<file path="config.mk">
export PLATFORM = asap7
export DESIGN_NAME = uart_tx_queue
export DESIGN_NICKNAME = d
export VERILOG_FILES = /design/src/rtl/uart_tx_queue.sv
export SDC_FILE = /design/constraint.sdc
export NUM_CORES = 1
export LEC_CHECK = 0
export BUFFER_PORTS_ARGS = -buffer_cell BUFx2_ASAP7_75t_R
export CAP_MARGIN = 0
export CORE_ASPECT_RATIO = 1.1
export CORE_MARGIN = 2.5
export CORE_UTILIZATION = 56
export CORNER = TC
export CTS_CLUSTER_DIAMETER = 8
export DETAILED_ROUTE_END_ITERATION = 8
export MAX_ROUTING_LAYER = M5
export PLACE_DENSITY = 0.72
export SLEW_MARGIN = 40
export SYNTH_ARGS = -nofsm -noshare
export SYNTH_HDL_FRONTEND = slang
export SYNTH_SLANG_ARGS = --single-unit
</file>
<file path="constraint.sdc">
# times in ps, capacitances in fF
create_clock -name clk -period 540 [get_ports clk]
set_clock_uncertainty 5 [all_clocks]
set_input_delay 27 -clock clk [delete_from_list [all_inputs] [get_ports clk]]
set_output_delay 27 -clock clk [all_outputs]
set_load 5 [all_outputs]
</file>
<file path="src/rtl/uart_tx_queue.sv">
// Word FIFO that feeds a UART transmitter one word per frame via a start/tx_done handshake.
// Optional `UART_TX_QUEUE_LEVEL_EN adds a `level` output mirroring the FIFO occupancy.
module uart_tx_queue #(
  parameter int DEPTH = 8,
  parameter int WIDTH = 32
) (
  input  logic                     clk,
  input  logic                     rst_n,
  input  logic                     wr_valid,
  input  logic [WIDTH-1:0]         wr_data,
  output logic                     wr_ready,
  input  logic                     flush,
  output logic [WIDTH-1:0]         tx_data,
  output logic                     start,
  input  logic                     tx_done,
  output logic                     busy,
  output logic                     empty
`ifdef UART_TX_QUEUE_LEVEL_EN
  ,
  output logic [$clog2(DEPTH):0]   level
`endif
);

  localparam int AW = $clog2(DEPTH);
  localparam logic [AW:0] FULL_COUNT = (AW+1)'(DEPTH);

  typedef enum logic [1:0] {IDLE, START, WAIT} state_t;

  state_t           state, state_next;
  logic [WIDTH-1:0] mem [DEPTH];
  logic [AW-1:0]    wptr, rptr;
  logic [AW:0]      count;
  logic             push, pop;

  assign wr_ready = (count != FULL_COUNT);
  assign empty    = (count == '0);
  // A flush cycle neither stores the incoming word nor launches a new one.
  assign push     = wr_valid && wr_ready && !flush;
  assign pop      = (state == IDLE) && !empty && !flush;
  assign start    = (state == START);
  assign busy     = (state != IDLE);

`ifdef UART_TX_QUEUE_LEVEL_EN
  assign level = count;
`endif

  always_comb begin
    state_next = state;
    unique case (state)
      IDLE:    if (pop) state_next = START;
      START:   state_next = WAIT;
      WAIT:    if (tx_done) state_next = IDLE;
      default: state_next = IDLE;
    endcase
  end

  always_ff @(posedge clk or negedge rst_n) begin
    if (!rst_n) begin
      state   <= IDLE;
      wptr    <= '0;
      rptr    <= '0;
      count   <= '0;
      tx_data <= '0;
    end else begin
      // NOTE: non-blocking assignments so every register samples pre-edge values.
      state <= state_next;
      if (pop) tx_data <= mem[rptr];
      if (flush) begin
        wptr  <= '0;
        rptr  <= '0;
        count <= '0;
      end else begin
        if (push) wptr <= wptr + 1'b1;
        if (pop)  rptr <= rptr + 1'b1;
        unique case ({push, pop})
          2'b10:   count <= count + 1'b1;
          2'b01:   count <= count - 1'b1;
          default: count <= count;
        endcase
      end
    end
  end

  // NOTE: storage has no reset; contents are only read after being written.
  always_ff @(posedge clk) begin
    if (push) mem[wptr] <= wr_data;
  end

endmodule

</file>
==> results of run 1 <==
==> routing by layer <==
metal | track usage [%] | vias up | share of wire [%]
M1 | - | 6105 | -
M2 | 23.5 | 8761 | 38
M3 | 20.0 | 1085 | 49
M4 | 2.37 | 119 | 11
M5 | 1.62 | 0 | 2.4
M6 | - | 0 | 0
M7 | - | - | 0
==> worst min path at each step <==
stage	startpoint	to	slack, ps	depth (start not counted)
6_report	wr_data[5]	mem[4][5]	6	5
5_1_grt	wr_data[20]	mem[2][20]	0.4	5
4_1_cts	rst_n	tx_data[6]	0.4	3
3_5_place_dp	tx_done	state[1]	49	3
3_3_place_gp	tx_done	state[1]	48	3
2_1_floorplan	rst_n	count[0]	0.8	0
==> cell type report <==
| type | count | area (um2) |
|---|---|---|
| clock buffers | 63 | 8.69 |
| clock inverters | 2 | 0.175 |
| fillers | 1988 | 141 |
| inverters | 306 | 13.5 |
| multi-input cells | 964 | 98.2 |
| flip-flops and latches | 300 | 91.3 |
| well taps | 150 | 4.37 |
| tie cells | 44 | 1.92 |
| repair buffers | 202 | 18.2 |
==> flip-flops by register name, summed over array words and instances, names as in the netlist <==
register and cells:
wptr 3, tx_data 32, mem 256, count 4
rptr 3, state 2
==> worst reg2reg max path: stages (launching register included) <==
cell         delay [ps]
DFFASRHQNx1          72
BUFx24               39
BUFx24               34
BUFx24               92
NAND2x1             148
OA211x2              33
AO21x1               23
OA31x2               28
==> Yosys cell counts (4+ instances only) <==
cell | number | area [um2]
NOR2x1 | 5 | 0.437
BUFx3 | 31 | 2.71
BUFx6f | 5 | 0.729
OA21x2 | 194 | 19.8
AO21x1 | 198 | 17.3
DFFASRHQNx1 | 44 | 16.7
AND4x1 | 129 | 13.2
OA31x2 | 33 | 7.22
AND3x2 | 4 | 0.408
AND5x1 | 4 | 0.467
AND2x2 | 10 | 0.875
AND3x1 | 8 | 0.700
BUFx2 | 124 | 9.04
OA211x2 | 65 | 7.58
NAND2x1 | 164 | 14.3
INVx1 | 303 | 13.3
OR3x1 | 4 | 0.350
OR4x1 | 130 | 13.3
DFFHQNx1 | 256 | 74.6
==> report_power, final <==
part           internal [W]  switching [W]  total (W)
Combinational      0.000418       0.000429   0.000847
Clock              0.000292       0.000238   0.000530
Sequential         0.000851      0.0000727   0.000924
==> logic make-up after synthesis <==
| logic type | Yosys count |
|---|---|
| AO/OA/AOI/OAI | 495 |
| adder cells (fa/ha/maj) | 1 |
| flip-flops | 300 |
| other | 1 |
| XOR/XNOR | 1 |
| buffers and inverters | 466 |
| AND/OR/NAND/NOR | 467 |
==> stage by stage <==
stage	utilization, %	worst slack, ps	std cells	power, W
CTS	61.7	158	2017	0.00227
detailed placement	57.6	158	1858	0.00174
global route	62.7	144	2031	0.00236
floorplan	-	192	1774	0.00164
finish	62.7	47.8	2031	0.00230
global placement	57.5	163	1856	0.00173
==> reports/metrics.yaml, run 1 <==
holdBufCountCts: 94
grt_first_pass_wirelength_um: 7730
n_antenna_cell: 0
io_pins: 73
path_depth: 7
cp-start-kind: "flop"
postSynthCellCount: 1731
crit_slowest_cell: "DFFASRHQNx1"
grt_usage_pct: 12.8
dieArea_um2: 606
drtIter0Drc: 332
fin_crit_sh_pct: 91.1
initial_utilization_pct: 57.1
grt_max_degree: 260
die_w_um: 23.7
wl_m2_um: 1930
drv_slew: 0
cts_resized: 0
clock_sinks: 300
placed_cell_area_um2: 217
hpwl_um: 2600
worstSetupStartpoint: "rptr[0]"
clkTransAtPathRegs_ps: 16
maxCapViolations: 0
synth-seq-area-share_pct: 42.4
timing.hold.ws_ps: 5.84
layout.nets: 1893
io_buffers: 72
ant_nets: 0
regToRegSetupSlack_ps: 48
vdd_ir_drop_max_mv: 3.00
slew_headroom_pct: 5.21
worstPathArrival_ps: 562
drc: 0
synth-adder-area-share_pct: 0.0947
max_freq_ghz: 2.03
cp_common_cell: "BUFx24"
synth_seq_cells: 300
ys_types: 35
rsz0062_at_grt: "false"
cts-buffers-inserted: 37
routedWlPerCell_um: 2.53
worst_pin_slew_ps: 303
cpLargestDelayFamily: "buffers and inverters"
synth.avg_cell_area_um2: 0.125
leakage_nw: 209
finalSetupViolCount: 0
fin_crit_ps: 492
synth-xor-area-share_pct: 0.0744
cts_tree: "done"
powerDensity_mw_per_mm2: 9730
slowest_delay_ps: 72
hold_viol: 0
critPathMaxFanout: 95
stdcell_area_um2: 236
drt-pass1-iter-count: 4
worstHoldPathType: "in2reg"
synth_warnings: 1
layout.cells.most_common_list: "303 x INVx1, 256 x DFFHQNx1, 198 x AO21x1"
wirelength_um: 5130
outcome: "completed"
gp_congestion: 0.567
htree_levels: 2
routed-wl-m3_um: 2500
coreArea_um2: 377
wl_m4_um: 586
worstPathCellList: "BUFx24 > BUFx24 > BUFx24 > NAND2x1 > OA211x2 > AO21x1 > OA31x2"
grt_pass1_vias: 14235
crit_end: "tx_data[13]"
synth-compound-area-share_pct: 24.5
gr-total-overflow: 0
setup_tns_ps: 0
reg2reg_from: "rptr[0]"
die_y_um: 25.6
drive_gt1_share_pct: 31.2
crit_type: "reg2reg"
rr_endpoint: "tx_data[13]"
synth_comb_area_leader: "compound AO/OA/AOI/OAI gates"
cts_setup_buffers: 0
endpoint_kind: "flop"
crit_buf_inv: 3
clock_latency_ps: 96
cts_root_buffer: "BUFx4"
async_reset_ff_share_pct: 14.7
cts_buffer_depth: 3
final_common_cell: "INVx1"
r2r.worst_path.cells: 7
via_per_inst: 7.91
synthSimpleGateAreaFrac_pct: 20.9
via_count: 16070
rows: 75
synth-main-ff-cell: "DFFHQNx1"
critPathRequiredTime_ps: 610
area_growth_pct: 9.67
syn_area_um2: 216
Power figures use the tool's default switching activity.
==> run 2: changes to the inputs <==
--- a/config.mk
+++ b/config.mk
@@ -8,13 +8,13 @@
 export BUFFER_PORTS_ARGS = -buffer_cell BUFx2_ASAP7_75t_R
 export CAP_MARGIN = 0
 export CORE_ASPECT_RATIO = 1.1
-export CORE_MARGIN = 2.5
-export CORE_UTILIZATION = 56
+export CORE_MARGIN = 3
+export CORE_UTILIZATION = 40
 export CORNER = TC
 export CTS_CLUSTER_DIAMETER = 8
 export DETAILED_ROUTE_END_ITERATION = 8
 export MAX_ROUTING_LAYER = M5
-export PLACE_DENSITY = 0.72
+export PLACE_DENSITY = 0.54
 export SLEW_MARGIN = 40
 export SYNTH_ARGS = -nofsm -noshare
 export SYNTH_HDL_FRONTEND = slang
==> run 2 against run 1 <==
Against the previous run:
- sequential share of layout area down 0.58 points
- critical path depth decreased by 1
- highest routed layer unchanged
- via count fell by 2.2%
- critical endpoint is now mem[5][0]
==> reports/metrics.yaml, run 2 (synthesis results as in run 1) <==
clock_sinks: 300  # unchanged
die_y_um: 30.3  # was 25.6 um
ant_nets: 0  # unchanged
r2r.worst_path.cells: 6  # was 7
min-delay-start: "wr_data[2]"  # was wr_data[5]
p_sw_share_pct: 33.5  # was 32.2%
rsz0062_at_grt: "false"  # unchanged
drc: 0  # unchanged
critPathMaxFanout: 50  # was 95
fillers: 2718  # was 1988
io_buffers: 72  # unchanged
worstHoldEndpoint: "mem[2][2]"  # was mem[4][5]
clkTransAtPathRegs_ps: 17  # was 16 ps
cts_setup_buffers: 0  # unchanged
hold_path_depth: 5  # unchanged
gp_congestion: 0.566  # was 0.567
ff_latch_area_um2: 91.3  # unchanged
reg2reg_from: "count[0]"  # was rptr[0]
endpoint_kind: "flop"  # unchanged
routedWlPerCell_um: 2.69  # was 2.53 um
rr_endpoint: "mem[5][0]"  # was tx_data[13]
setup_tns_ps: 0  # unchanged
layout.cells.most_common_list: "303 x INVx1, 256 x DFFHQNx1, 198 x AO21x1"  # unchanged
hpwl_um: 2890  # was 2600 um
powerDensity_mw_per_mm2: 9910  # was 9730 mW/mm2
via_count: 15723  # was 16070
initial_utilization_pct: 40.6  # was 57.1%
largestRegisters: "mem x256, tx_data x32, count x4"  # unchanged
layout.nets: 1883  # was 1893
cts-buffers-inserted: 24  # was 37
stdcell_area_um2: 240  # was 236 um2
vdd_ir_drop_max_mv: 3.56  # was 3.00 mV
grt_pass1_vias: 13597  # was 14235
switchingPower_w: 0.000797  # was 0.000740 W
area_growth_pct: 11.3  # was 9.67%
cts_tree: "done"  # unchanged
via_per_inst: 7.70  # was 7.91
leakage_nw: 211  # was 209 nW
pwr-share-seq_pct: 38.9  # was 40.1%
placed_cell_area_um2: 219  # was 217 um2
cp-start-kind: "flop"  # unchanged
crit_type: "reg2reg"  # unchanged
n_antenna_cell: 0  # unchanged
drtIter0Drc: 314  # was 332
rows: 89  # was 75
gr-total-overflow: 0  # unchanged
wl_m2_um: 2400  # was 1930 um
p_clk_share_pct: 26.3  # was 23.0%
htree_levels: 1  # was 2
max_freq_ghz: 2.54  # was 2.03 GHz
regToRegSetupSlack_ps: 146  # was 48 ps
die_w_um: 28.1  # was 23.7 um
dieArea_um2: 854  # was 606 um2
drive_gt1_share_pct: 30.5  # was 31.2%
final_common_cell: "INVx1"  # unchanged
top_register: "mem"  # unchanged
largest_register_ff_count: 256  # unchanged
fin_crit_ps: 394  # was 492 ps
cts_root_buffer: "BUFx8"  # was BUFx4
grt_max_degree: 106  # was 260
critPathRequiredTime_ps: 613  # was 610 ps
io_pins: 73  # unchanged
multiInputGateArea_um2: 98.2  # unchanged
grt_usage_pct: 9.58  # was 12.8%
worst_pin_slew_ps: 220  # was 303 ps
cts_buffer_depth: 3  # unchanged
maxCapViolations: 0  # unchanged
coreArea_um2: 531  # was 377 um2
wirelength_um: 5500  # was 5130 um
slew_headroom_pct: 31.3  # was 5.21%
worstPathArrival_ps: 467  # was 562 ps
clock_latency_ps: 97  # was 96 ps
worstHoldPathType: "in2reg"  # unchanged
cts_resized: 0  # unchanged
drv_slew: 0  # unchanged
fin_crit_sh_pct: 72.9  # was 91.1%
wl_m4_um: 420  # was 586 um
hold_viol: 0  # unchanged
grt_first_pass_wirelength_um: 8120  # was 7730 um
outcome: "completed"  # unchanged
p_int_w: 0.00158  # was 0.00156 W
drt-pass1-iter-count: 4  # unchanged
combPwrFrac_pct: 34.8  # was 36.8%
routed-wl-m3_um: 2600  # was 2500 um
finalSetupViolCount: 0  # unchanged
[run 2: what timing repair did]
action,4_1_cts,5_1_grt
hold buffers,105,0
endpoints found under the hold margin,311,0
setup endpoints to repair,0,0
[run 2: per-layer routing]
| metal | vias up | part of all wire, % | global-route usage, % |
|---|---|---|---|
| M7 | - | 0 | - |
| M6 | 0 | 0 | - |
| M5 | 0 | 1.3 | 0.952 |
| M4 | 80 | 7.6 | 1.67 |
| M3 | 668 | 47 | 14.7 |
| M2 | 8898 | 44 | 18.3 |
| M1 | 6077 | - | - |
[run 2: power groups by stage]
stage	combinational, W	sequential (W)	clock (W)
2_1_floorplan	0.000708	0.000934	0
3_3_place_gp	0.000793	0.000946	0
3_5_place_dp	0.000800	0.000946	0
4_1_cts	0.000820	0.000927	0.000631
5_1_grt	0.000867	0.000931	0.000652
6_report	0.000827	0.000925	0.000626
[run 2: final cells by class]
cell class | count | area share [%]
clock buffer | 28 | 3.24
timing repair buffer | 205 | 7.50
clock inverter | 16 | 1.70
sequential | 300 | 38.1
tap | 178 | 2.16
tie | 44 | 0.802
multi-input combinational | 964 | 40.9
inverter | 306 | 5.61
[run 2: worst max-delay path by stage]
stage,from,endpoint,slack (ps),depth (start not counted)
floorplan,count[0],count[2],192,10
global placement,count[2],mem[1][4],164,5
detailed placement,count[2],mem[1][12],163,5
CTS,count[2],mem[1][3],158,5
global route,count[0],mem[5][0],145,6
finish,count[0],mem[5][0],146,6
[run 2: worst max-delay path: stages (launching register included)]
cell,delay [ps]
DFFASRHQNx1,78
AND3x2,45
AO211x2,65
BUFx6f,43
BUFx24,42
OR4x1,30
OA21x2,21
[run 2: stage by stage]
stage               hold slack, ps  total power (W)  worst slack, ps  util [%]  std cells
floorplan                    0.837          0.00164              192         -       1774
global route                 0.721          0.00245              145      45.2       2041
detailed placement            49.0          0.00175              163      41.2       1888
CTS                         0.0256          0.00238              158      44.9       2037
global placement              48.4          0.00174              164      41.0       1884
finish                        3.05          0.00238              146      45.2       2041
==> run 3: changes to the inputs <==
==> constraint.sdc (replaced) <==
# times in ps, capacitances in fF
create_clock -name clk -period 375 [get_ports clk]
set_clock_uncertainty 5 [all_clocks]
set_input_delay 18.75 -clock clk [delete_from_list [all_inputs] [get_ports clk]]
set_output_delay 18.75 -clock clk [all_outputs]
set_load 5 [all_outputs]
==> run 3 against run 2 <==
Against the previous run:
- via count rose by 0.57%
- critical path depth rose by 4
- largest cell class unchanged
- global-route usage rose by 0.21 points
- clock power rose by 27%
- non-clock buffer count rose by 17
- first-iteration DRC count fell by 7.3%
- wire length rose by 1.3%
- sequential power rose by 44%
- die area did not move
- register-to-register slack got worse by 120 ps
- combinational power rose by 45%
- sequential share of layout area rose by 0.24 points
==> reports/metrics.yaml, run 3 (synthesis results as in run 1) <==
crit_slowest_cell: "DFFASRHQNx1"  # unchanged
layout.cells.non_filler: 2051  # was 2041
drive_gt1_share_pct: 30.9  # was 30.5%
rows: 89  # unchanged
worstPathCellList: "AND4x2 > OR3x1 > BUFx2 > INVx3 > AND2x2 > FAx1 > INVx1 > AND4x1 > AO21x1 > OR4x1"  # was AND3x2 > AO211x2 > BUFx6f > BUFx24 > OR4x1 > OA21x2
drc: 0  # unchanged
leakage_nw: 212  # was 211 nW
max_freq_ghz: 2.83  # was 2.54 GHz
dieArea_um2: 854  # unchanged
largest_register_ff_count: 256  # unchanged
vdd_ir_drop_max_mv: 5.25  # was 3.56 mV
layout.cells.most_common_list: "303 x INVx1, 256 x DFFHQNx1, 198 x AO21x1"  # unchanged
maxCapViolations: 0  # unchanged
cts-buffers-inserted: 21  # was 24
grt_max_degree: 260  # was 106
wl_m2_um: 2340  # was 2400 um
powerDensity_mw_per_mm2: 14000  # was 9910 mW/mm2
wirelength_um: 5570  # was 5500 um
crit_type: "reg2reg"  # unchanged
multiInputGateArea_um2: 98.2  # unchanged
crit_buf_inv: 3  # was 2
worst_pin_slew_ps: 168  # was 220 ps
coreArea_um2: 531  # unchanged
htree_levels: 1  # unchanged
io_buffers: 72  # unchanged
endpoint_kind: "flop"  # unchanged
critPathRequiredTime_ps: 449  # was 613 ps
layout.nets: 1897  # was 1883
slowest_delay_ps: 80  # was 78 ps
routedWlPerCell_um: 2.72  # was 2.69 um
cts_tree: "done"  # unchanged
worstHoldPathType: "in2reg"  # unchanged
area_growth_pct: 10.7  # was 11.3%
final_common_cell: "INVx1"  # unchanged
drtIter0Drc: 291  # was 314
largestRegisters: "mem x256, tx_data x32, count x4"  # unchanged
ant_nets: 0  # unchanged
initial_utilization_pct: 40.6  # unchanged
grt_pass1_vias: 14011  # was 13597
drv_slew: 0  # unchanged
io_pins: 73  # unchanged
finalSetupViolCount: 0  # unchanged
cpLargestDelayFamily: "simple AND/OR/NAND/NOR gates"  # was compound AO/OA/AOI/OAI gates
outcome: "completed"  # unchanged
grt_first_pass_wirelength_um: 8280  # was 8120 um
worstPathArrival_ps: 428  # was 467 ps
ff_latch_area_um2: 91.3  # unchanged
cp-start-kind: "flop"  # unchanged
gr-total-overflow: 0  # unchanged
hold_viol: 0  # unchanged
drt-pass1-iter-count: 3  # was 4
via_per_inst: 7.71  # was 7.70
die_y_um: 30.3  # unchanged
rsz0062_at_grt: "false"  # unchanged
cts_root_buffer: "BUFx8"  # unchanged
critPathMaxFanout: 7  # was 50
routed-wl-m3_um: 2700  # was 2600 um
clkTransAtPathRegs_ps: 17  # about the same
die_w_um: 28.1  # unchanged
gp_congestion: 0.580  # was 0.566
n_antenna_cell: 0  # unchanged
fin_crit_sh_pct: 94.4  # was 72.9%
setup_tns_ps: 0  # unchanged
fin_crit_ps: 354  # was 394 ps
clock_latency_ps: 90  # was 97 ps
clock_sinks: 300  # unchanged
via_count: 15812  # was 15723
top_register: "mem"  # unchanged
fillers: 2755  # was 2718
wl_m4_um: 444  # was 420 um
slew_headroom_pct: 47.5  # was 31.3%
cts_buffer_depth: 3  # unchanged
dp_cells: 1907  # was 1888
hpwl_um: 3070  # was 2890 um
grt_usage_pct: 9.79  # was 9.58%
==> run 3: worst min-delay path, delay by kind of cell <==
family	cells	cell delay [ps]
buf+inv	3	58
compound gates	1	17
simple gates	1	20
==> run 3: area by class of cell <==
class                   count  area share [%]
clock buffers              28            3.03
clock inverters             9           0.782
inverters                 306            5.64
multi-input cells         964            41.2
flip-flops and latches    300            38.3
well taps                 178            2.18
tie cells                  44           0.807
repair buffers            222            8.09
==> run 3: routing by layer <==
metal,global-route usage (%),vias up,share of wire (%)
M4,1.45,84,8.0
M5,0.971,0,1.5
M3,15.5,761,48
M1,-,6102,-
M7,-,-,0
M6,-,0,0
M2,18.4,8865,42
==> run 3: repair_timing <==
action / CTS / global route
setup buffers: 0 / 0
hold buffers: 101 / 3
hold endpoints to repair: 311 / 3
==> run 3: final timing paths <==
check / cells after the start / slack (ps) / to / from
worst max-delay path: 10 / 21 / count[2] / count[0]
worst min-delay path: 5 / 4 / mem[6][22] / wr_data[22]
max in group asynchronous: 6 / 314 / tx_data[2] / rst_n
worst min register to register: 2 / 62 / mem[1][10] / mem[1][10]
worst max register to register: 10 / 21 / count[2] / count[0]
min in group asynchronous: 6 / 4 / tx_data[13] / rst_n
==> run 3: stage by stage <==
stage               setup slack, ps  utilization [%]  cell area [um2]  hold WS, ps  power, W
detailed placement             40.7             41.5              220         41.5   0.00253
global route                   8.62             44.9              239        0.575   0.00344
finish                         21.2             44.9              239         4.10   0.00333
global placement               41.2             41.5              220         41.1   0.00252
CTS                            24.9             44.7              237       0.0191   0.00333
floorplan                      26.5                -              217        -7.41   0.00236
==> run 3: report_power, final <==
part           total (W)  internal, W  leakage [nW]  switching, W
Combinational    0.00120     0.000580           135      0.000620
Clock           0.000796     0.000418          12.5      0.000378
Sequential       0.00133      0.00122          64.8      0.000107
